[src/rtl/intra_pred_pkg.sv]
// Shared types and width helpers for the intra 4x4 residual / SAD path.
// Latency: n/a (types, constants and constant functions only).
// Backpressure: n/a.
package intra_pred_pkg;

  // H.264 intra 4x4 prediction modes, numbered as the predictor bank emits them.
  typedef enum logic [3:0] {
    VERT = 4'd0,
    HOR  = 4'd1,
    DC   = 4'd2,
    DDL  = 4'd3,
    DDR  = 4'd4,
    VR   = 4'd5,
    HD   = 4'd6,
    VL   = 4'd7,
    HU   = 4'd8
  } mode_e;

  // Block-level control: gather beats, scan SADs, then present the decision.
  typedef enum logic [1:0] {
    ACCUM  = 2'd0,
    SELECT = 2'd1,
    DONE   = 2'd2
  } state_e;

  // One extra bit holds the full signed range of (mb - pred) without wrap.
  function automatic int res_w(input int pix_w);
    return pix_w + 1;
  endfunction

  // Worst case SAD is npix * (2**pix_w - 1), which always fits here.
  function automatic int sad_w(input int pix_w, input int npix);
    return pix_w + $clog2(npix);
  endfunction

endpackage

[src/rtl/intra_lane_absdiff.sv]
// Per-mode lane residuals (mb - pred, signed, one bit wider) and the beat's sum of |res|.
// Latency: combinational.
// Backpressure: none; the parent registers the result only on an accepted beat.
module intra_lane_absdiff
  import intra_pred_pkg::*;
#(
  parameter int PIX_W = 8,
  parameter int LANES = 4,
  parameter int SUM_W = 12
) (
  input  logic [LANES*PIX_W-1:0]        mb,
  input  logic [LANES*PIX_W-1:0]        pred,
  output logic [LANES*res_w(PIX_W)-1:0] res,
  output logic [SUM_W-1:0]              abs_sum
);

  localparam int RES_W = res_w(PIX_W);

  // Magnitude of a residual; the most negative value is -(2**PIX_W - 1), so PIX_W bits suffice.
  function automatic logic [PIX_W-1:0] absv(input logic [PIX_W:0] d);
    return d[PIX_W] ? PIX_W'(-d) : d[PIX_W-1:0];
  endfunction

  // Zero-extend both pixels before subtracting so the difference never wraps, then fold |res| into the sum.
  always_comb begin
    res     = '0;
    abs_sum = '0;
    for (int l = 0; l < LANES; l++) begin
      res[l*RES_W +: RES_W] = {1'b0, mb[l*PIX_W +: PIX_W]} - {1'b0, pred[l*PIX_W +: PIX_W]};
      abs_sum = abs_sum + SUM_W'(absv(res[l*RES_W +: RES_W]));
    end
  end

endmodule

[src/rtl/intra4x4_resid_sad.sv]
// Streams signed per-mode residuals of a 4x4 block and picks the mode with the lowest SAD.
// Latency: residual beat 1 cycle after accept; decision NMODES+1 cycles after the last beat's handshake cycle.
// Backpressure: in_ready drops while a residual is stalled or outside ACCUM; decision holds until sad_ready.
// Optional: define INTRA_SAD_MODE_MASK_EN to add a per-block mode_mask candidate filter.
module intra4x4_resid_sad
  import intra_pred_pkg::*;
#(
  parameter int PIX_W  = 8,
  parameter int NPIX   = 16,
  parameter int NMODES = 9,
  parameter int LANES  = 4
) (
  input  logic                               clk,
  input  logic                               reset,
`ifdef INTRA_SAD_MODE_MASK_EN
  input  logic [NMODES-1:0]                  mode_mask,
`endif
  input  logic                               in_valid,
  output logic                               in_ready,
  input  logic [LANES*PIX_W-1:0]             in_mb,
  input  logic [NMODES*LANES*PIX_W-1:0]      in_pred,
  output logic                               res_valid,
  input  logic                               res_ready,
  output logic [NMODES*LANES*(PIX_W+1)-1:0]  res_data,
  output logic                               res_last,
  output logic                               sad_valid,
  input  logic                               sad_ready,
  output logic [$clog2(NMODES)-1:0]          best_mode,
  output logic [PIX_W+$clog2(NPIX)-1:0]      best_sad
);

  localparam int RES_W  = res_w(PIX_W);
  localparam int SAD_W  = sad_w(PIX_W, NPIX);
  localparam int BEATS  = NPIX / LANES;
  localparam int BEAT_W = (BEATS > 1) ? $clog2(BEATS) : 1;
  localparam int MODE_W = $clog2(NMODES);
  localparam int VEC_W  = LANES * RES_W;

  if ((NPIX % LANES) != 0) begin : g_bad_cfg
    $error("intra4x4_resid_sad: NPIX must be a multiple of LANES");
  end

  state_e                  state, state_nxt;
  logic [BEAT_W-1:0]       beat_cnt;
  logic [MODE_W-1:0]       scan_idx;
  logic [SAD_W-1:0]        sad_acc  [NMODES];
  logic [SAD_W-1:0]        beat_sum [NMODES];
  logic [NMODES*VEC_W-1:0] res_nxt;
  logic [NMODES-1:0]       cand;
  logic                    accept;
  logic                    last_beat;
  logic                    scan_end;

  assign accept    = in_valid && in_ready;
  assign last_beat = (beat_cnt == BEAT_W'(BEATS - 1));
  assign scan_end  = (scan_idx == MODE_W'(NMODES - 1));

  for (genvar gm = 0; gm < NMODES; gm++) begin : g_mode
    intra_lane_absdiff #(
      .PIX_W (PIX_W),
      .LANES (LANES),
      .SUM_W (SAD_W)
    ) u_absdiff (
      .mb      (in_mb),
      .pred    (in_pred[gm*LANES*PIX_W +: LANES*PIX_W]),
      .res     (res_nxt[gm*VEC_W +: VEC_W]),
      .abs_sum (beat_sum[gm])
    );
  end

`ifdef INTRA_SAD_MODE_MASK_EN
  logic [NMODES-1:0] mask_q;

  // Capture the candidate set on the first beat so it stays fixed for the whole block.
  always_ff @(posedge clk) begin
    if (reset) begin
      mask_q <= '0;
    end else if (accept && (beat_cnt == '0)) begin
      mask_q <= mode_mask;
    end
  end

  assign cand = mask_q;
`else
  assign cand = '1;
`endif

  // State register.
  always_ff @(posedge clk) begin
    if (reset) begin
      state <= ACCUM;
    end else begin
      state <= state_nxt;
    end
  end

  // Next state plus the handshake outputs; in_ready is forced low during reset so every output reads 0.
  always_comb begin
    state_nxt = state;
    in_ready  = 1'b0;
    sad_valid = 1'b0;
    case (state)
      ACCUM: begin
        in_ready = !reset && (!res_valid || res_ready);
        if (in_valid && in_ready && last_beat) begin
          state_nxt = SELECT;
        end
      end
      SELECT: begin
        if (scan_end) begin
          state_nxt = DONE;
        end
      end
      DONE: begin
        sad_valid = 1'b1;
        if (sad_ready) begin
          state_nxt = ACCUM;
        end
      end
      default: state_nxt = ACCUM;
    endcase
  end

  // Residual output slot: loads on accept, holds stable until drained; a drain and a load can share a cycle.
  always_ff @(posedge clk) begin
    if (reset) begin
      res_valid <= 1'b0;
      res_data  <= '0;
      res_last  <= 1'b0;
    end else if (accept) begin
      res_valid <= 1'b1;
      res_data  <= res_nxt;
      res_last  <= last_beat;
    end else if (res_ready) begin
      res_valid <= 1'b0;
      res_last  <= 1'b0;
    end
  end

  // Beat counting, SAD accumulation and the one-mode-per-cycle best search (strict < keeps the lowest index on ties).
  always_ff @(posedge clk) begin
    if (reset) begin
      beat_cnt  <= '0;
      scan_idx  <= '0;
      best_mode <= '0;
      best_sad  <= '0;
      for (int m = 0; m < NMODES; m++) begin
        sad_acc[m] <= '0;
      end
    end else begin
      case (state)
        ACCUM: begin
          if (accept) begin
            for (int m = 0; m < NMODES; m++) begin
              sad_acc[m] <= sad_acc[m] + beat_sum[m];
            end
            if (last_beat) begin
              beat_cnt  <= '0;
              scan_idx  <= '0;
              best_mode <= '0;
              best_sad  <= '1;
            end else begin
              beat_cnt <= beat_cnt + BEAT_W'(1);
            end
          end
        end
        SELECT: begin
          if (cand[scan_idx] && (sad_acc[scan_idx] < best_sad)) begin
            best_mode <= scan_idx;
            best_sad  <= sad_acc[scan_idx];
          end
          scan_idx <= scan_idx + MODE_W'(1);
        end
        DONE: begin
          if (sad_ready) begin
            beat_cnt <= '0;
            for (int m = 0; m < NMODES; m++) begin
              sad_acc[m] <= '0;
            end
          end
        end
        default: ;
      endcase
    end
  end

endmodule

[config.mk]
export PLATFORM = asap7
export DESIGN_NAME = intra4x4_resid_sad
export DESIGN_NICKNAME = d
export VERILOG_FILES = /design/src/rtl/intra_pred_pkg.sv /design/src/rtl/intra_lane_absdiff.sv /design/src/rtl/intra4x4_resid_sad.sv
export SDC_FILE = /design/constraint.sdc
export NUM_CORES = 2
export LEC_CHECK = 0
export ABC_CLOCK_PERIOD_IN_PS = 995
export BUFFER_PORTS_ARGS = -buffer_cell BUFx2_ASAP7_75t_R
export CAP_MARGIN = 10
export CELL_PAD_IN_SITES_DETAIL_PLACEMENT = 1
export CELL_PAD_IN_SITES_GLOBAL_PLACEMENT = 1
export CORE_MARGIN = 1
export CORE_UTILIZATION = 47
export CORNER = BC
export DETAILED_ROUTE_END_ITERATION = 10
export PLACE_DENSITY_LB_ADDON = 0.3
export SYNTH_ARGS = -nofsm -noshare
export SYNTH_HDL_FRONTEND = slang
export SYNTH_SLANG_ARGS = --single-unit
[constraint.sdc]
# times in ps, capacitances in fF
create_clock -name clk -period 995 [get_ports clk]
set_input_delay 49.75 -clock clk [delete_from_list [all_inputs] [get_ports clk]]
set_output_delay 49.75 -clock clk [all_outputs]
set_load 2 [all_outputs]
# --- After elaboration in Yosys (flattened, before gate mapping) ---
# Memory sizes are Yosys's and may differ from the RTL's. A register that Yosys moved wholly into a read port is not among the register bits.
# Cells that the tools add are included.
word_totals:
  reg_bits: 350
  ram_bits: 108
  romBits: 16
  input_bits: 325
  out_inout_bits: 344
  wordCells: 256
  memories: 2
op_classes:
  addsub: 110
  order_cmp: 2
  eq_ne: 10
  mux: 90
  n_bitwise: 18
  reduce_logical: 16
mem_list:
  columns: ["name", "depth", "width", "read_ports", "rd_clocked_by_memory_dff", "write_ports", "line", "source"]
  rows:
  - ["sad_acc", 9, 12, 10, 1, 9, "intra4x4_resid_sad.sv:46", "logic [SAD_W-1:0] sad_acc [NMODES];"]
  - ["(name not given)", 16, 1, 1, 1, 0, "intra4x4_resid_sad.sv:168", "if (cand[scan_idx] && (sad_acc[scan_idx] < best_sad)) begin"]
op_table:
  columns: ["cell", "count"]
  rows:
  - ["$sub 8x8->9", 36]
  - ["$mux 8", 36]
  - ["$neg 8->8", 36]
  - ["$mux 12", 21]
  - ["$add 12x8->12", 18]
  - ["$add 12x12->12", 9]
  - ["$add 8x8->9", 9]
  - ["$mux 4", 7]
  - ["$pmux 12 s2", 1]
  - ["$or 1x1->1", 18]
  - ["$mux 1", 16]
  - ["$pmux 4 s2", 2]
  - ["$lt 12x12->1", 1]
  - ["$ne 2x2->1 const B", 6]
  - ["$mux 2", 5]
  - ["$reduce_and 3->1", 3]
  - ["$pmux 2 s3", 1]
  - ["$reduce_bool 2->1", 3]
  - ["$logic_and 1x1->1", 5]
  - ["$lt 4x5->1 const B", 1]
  - ["$add 4x1->4 const B", 1]
  - ["$eq 2x2->1 const B", 2]
  - ["$eq 4x4->1 const B", 1]
  - ["$pmux 2 s2", 1]
  - ["other kinds (6)", 7]

# --- Depth between registers and ports, before layout ---
depth:
  word_depth: 11
  ltp_mapped: 35
  depth_no_buf: 33

# --- Hierarchy ---
# From an unflattened synthesis, not the netlist that was laid out.
unflattened:
  cells_unflattened: 6555
  hier_area_um2: 772.142
by_module_without_submodules:
  columns: ["mod", "instances", "cells_per_inst", "area_each_um2", "seq_area_each_um2"]
  rows:
  - ["intra4x4_resid_sad", 1, 2852, 351.072, 134.719]
  - ["intra_lane_absdiff at g_mode[0].u_absdiff ...", 7, 411, 46.554, 0.000]
  - ["intra_lane_absdiff at g_mode[7].u_absdiff", 1, 427, 49.791, 0.000]
  - ["intra_lane_absdiff at g_mode[8].u_absdiff", 1, 399, 45.402, 0.000]

# --- Least setup slack after synthesis ---
# Ideal clock, no wire load.
synth_timing:
  kind: "in2reg"
  from: "input port in_mb[1]"
  to: "memory sad_acc[3][10] (netlist bit)"
  setup_time_ps: 9.2
  t_arrival_ps: 796.1
  required_ps: 985.8
  slack_ps: 189.7
  stages: 32
  path_cell_list: "BUFx2 > INVx1 > FAx1 > MAJx2 > OA211x2 > OA31x2 > OR2x2 > XNOR2x2 > FAx1 > INVx1 > AND2x2 > OAI21x1 > OA211x2 > NAND2x1 > INVx1 > OA21x2 > XNOR2x2 > FAx1 > INVx1 > FAx1 > OA211x2 > AO21x1 > AOI221x1 > AO21x1 > MAJx2 > MAJx2 > OR3x1 > AND2x2 > AO221x1 > AO221x1 > OA211x2 > AO221x1"
synth_rtl:
  columns: ["item", "line", "source"]
  rows:
  - ["start: declaration", "intra4x4_resid_sad.sv:20", "input logic [LANES*PIX_W-1:0] in_mb,"]
  - ["end: declaration", "intra4x4_resid_sad.sv:46", null]

==> results.json <==
{
  "placement.io_buffers": 668,
  "ff2ff_path_depth": 15,
  "syn_to_final_growth_pct": 8.36,
  "drv_cap": 0,
  "total_switching_power_mw": 3.63,
  "netlist_area_um2": 672,
  "multiInputGateArea_um2": 476,
  "nFillCells": 9832,
  "wl_m2_mm": 7.68,
  "tightestPinTransition_ps": 284,
  "worst_skew_pair.late_latency_ps": 85,
  "async_flop_share": 0,
  "wl_per_cell_um": 3.50,
  "drive_gt1_frac": 0.446,
  "cts_max_path_buffers": 3,
  "power_density_nw_per_um2": 11800,
  "most_common_cell_after_layout_fill_and_taps_aside": "INVx1",
  "setup_tns_after_final_layout_ps": 0,
  "regArea_um2": 135,
  "final_core_utilization": 0.514,
  "m4RoutedLength_mm": 3.09,
  "cellLeakagePower_nw": 504,
  "critPathArrivalTime_ps": 872,
  "grt_remaining_overflow": 0,
  "total_i_o_pin_count": 669,
  "synth.yosys.warnings": 8,
  "post_synth_main_area_contributors": "DFFHQNx1, XNOR2x2, FAx1",
  "hold-path-cell-count": 4,
  "gr-usage-all-layers": 0.161,
  "maxSlewHeadroom": 0.112,
  "synth_sequential_area_ratio": 0.201,
  "peakVddDrop_v": 0.00569,
  "syn_nets": 6041,
  "p_int_mw": 4.93,
  "highest_attainable_clock_frequency_ghz": 1.25,
  "clk_root_buffer_cell": "BUFx8",
  "finalCritPeriodShare": 0.801,
  "syn-instance-count": 5404,
  "end_kind": "flop",
  "cp_slowest_stage_delay_ps": 73,
  "wirelength_mm": 21.9,
  "die-area_um2": 1580,
  "r2r_setup_slack_ps": 456,
  "synth_top_area_frac": 0.201,
  "ctsHtreeMaxLevel": 1,
  "area_of_the_core_um2": 1420,
  "clock_sink_count": 462,
  "dr_total_vias": 53277,
  "initial_core_util": 0.474,
  "cp_slowest_cell": "FAx1",
  "worst-path-max-fanout": 12,
  "fin_skew_ps": 11.0,
  "detailedRoute.firstPassIterationCount": 5,
  "seqPwrFrac": 0.115,
  "grt_pass1_wl_mm": 30.6,
  "ant_nets": 0,
  "pwr-share-clk": 0.076,
  "critPathBufInv": 5,
  "drc_violation_count_after_routing": 0,
  "grt_start_max_net_pins": 100,
  "rows": 139,
  "tritoncts_clock_tree": "done",
  "dominant_delay_contributor_by_cell_family_on_the_critical_path": "compound AO/OA/AOI/OAI gates",
  "dr.first_iter.drc_count": 1237,
  "die_width_um": 39.8,
  "wl_m3_mm": 10.2,
  "final_hold_slack_ps": 6.59,
  "synth-main-ff-cell": "DFFHQNx1",
  "clkSlewWorstSetupHoldPaths_ps": 18,
  "non_filler_instance_count_after_layout": 6268,
  "numPlacedInstances": 6178,
  "vias_per_cell": 8.50,
  "total_nets_final": 6534,
  "final_max_slew_viol_count": 0,
  "outcome": "completed",
  "p_sw_frac": 0.424,
  "synth_area_leader_cell": "DFFHQNx1",
  "start_kind": "primary input",
  "die_height_um": 39.8,
  "postSynthAreaPerCell_um2": 0.124,
  "crit_cells": 33,
  "fin_total_pwr_mw": 8.56,
  "cts-buffers-inserted": 29,
  "report.final.setup_viol": 0,
  "postSynthRegisterBits": 462,
  "share_comb_of_total_power": 0.809,
  "antenna-diode-count": 0,
  "finalWeightedCongestion": 0.636,
  "worstPathRequired_ps": 1069,
  "hold_viol_final": 0,
  "yosysUniqueCellTypes": 54,
  "critPathKind": "primary input to flop",
  "layout_common_cells": "INVx1, BUFx2, XNOR2x2",
  "final.min_clock_period_ps": 797,
  "dp.final_hpwl_mm": 17.8,
  "first_global_vias": 47476,
  "rsz0062_at_grt": "no",
  "hp-class": "primary input to flop",
  "cts_setup_buffers": 0
}
[layer usage]
| metal | vias to the layer above | track usage | part of all wire |
|---|---|---|---|
| M4 | 628 | 0.0646 | 0.14 |
| M7 | - | 0 | 0 |
| M1 | 18186 | - | - |
| M5 | 8 | 0.0387 | 0.043 |
| M3 | 3838 | 0.319 | 0.47 |
| M2 | 30617 | 0.364 | 0.35 |
| M6 | 0 | 0 | 0.000046 |
[repair_timing]
| action | in CTS | in global routing |
|---|---|---|
| endpoints found under the hold margin | 38 | 0 |
| hold buffers | 35 | 0 |
| gates resized for setup | 0 | 0 |
[final cells by class]
class	count	area share
sequential	462	0.185
tap	348	0.0139
clock inverter	11	0.00190
timing repair buffer	726	0.0740
clock buffer	43	0.0161
inverter	911	0.0553
multi-input combinational	3767	0.654
[worst paths after layout]
| check | startpoint | end |
|---|---|---|
| max | in_mb[0] | sad_acc[3][10]$_SDFFCE_PP0P_ |
| min | in_pred[191] | res_data[215]$_SDFFE_PP0P_ |
| max reg2reg | flop | best_sad[1]$_SDFFE_PP0P_ |
| min reg2reg | sad_acc[3][11]$_SDFFCE_PP0P_ | sad_acc[3][11]$_SDFFCE_PP0P_ |
[cells in the mapped netlist, types with 4 or more instances]
library cell,n
OR3x1,237
AOI22x1,14
OA31x2,22
DFFHQNx1,462
NOR3x1,18
NOR2x1,102
BUFx3,12
AO222x2,4
OR4x1,18
MAJx2,302
AO221x1,39
OAI22x1,40
BUFx6f,11
AO32x1,75
AOI21x1,49
OAI21x1,160
NAND2x1,294
OA211x2,201
XNOR2x1,18
AND4x1,22
OR5x1,8
NAND3x1,15
BUFx12f,4
AND3x1,116
AO31x2,18
OR2x2,85
AO22x1,33
AND5x1,4
AO211x2,29
AOI211x1,25
OA21x2,234
FAx1,312
OA22x2,14
XNOR2x2,574
AO21x1,314
AND2x2,214
XOR2x2,134
AOI221x1,8
INVx1,899
BUFx4f,5
BUFx2,232
INVx2,6
[worst register-to-register path, delay by kind of cell (launching register included)]
kind            cells  stage delay [ps]
fa+ha+maj           1               20
flops               1              102
buf+inv             1               77
compound gates      8              169
simple gates        5              155
[kinds of logic after synthesis]
kind of cell / count (synthesis) / synth area share
flip-flops: 462 / 0.201
AND/OR/NAND/NOR: 1136 / 0.153
AO/OA/AOI/OAI: 1291 / 0.227
XOR/XNOR: 726 / 0.174
buffers and inverters: 1175 / 0.0914
adder cells (fa/ha/maj): 614 / 0.154
[metrics by stage]
stage,setup WS (ps),cell area (um^2)
after floorplan,190,672
after global placement,134,712
after detailed placement,122,712
after CTS,216,727
after global routing,180,728
final,198,728
[power by group through the flow]
| stage | sequential, mW | clock (mW) | combinational (mW) |
|---|---|---|---|
| 6_report | 0.989 | 0.647 | 6.92 |
| 2_1_floorplan | 0.992 | 0 | 6.28 |
| 3_3_place_gp | 1.01 | 0 | 6.80 |
| 5_1_grt | 0.994 | 0.667 | 7.16 |
| 3_5_place_dp | 1.01 | 0 | 6.88 |
| 4_1_cts | 0.989 | 0.647 | 6.89 |
[flip-flops by register name, indices dropped and copies added (netlist names), named ones only]
register / flops
scan_idx: 4
state: 2
best_sad: 12
res_valid: 1
best_mode: 4
sad_acc: 108
res_last: 1
beat_cnt: 2
res_data: 324
(Power assumes the default switching activity.)
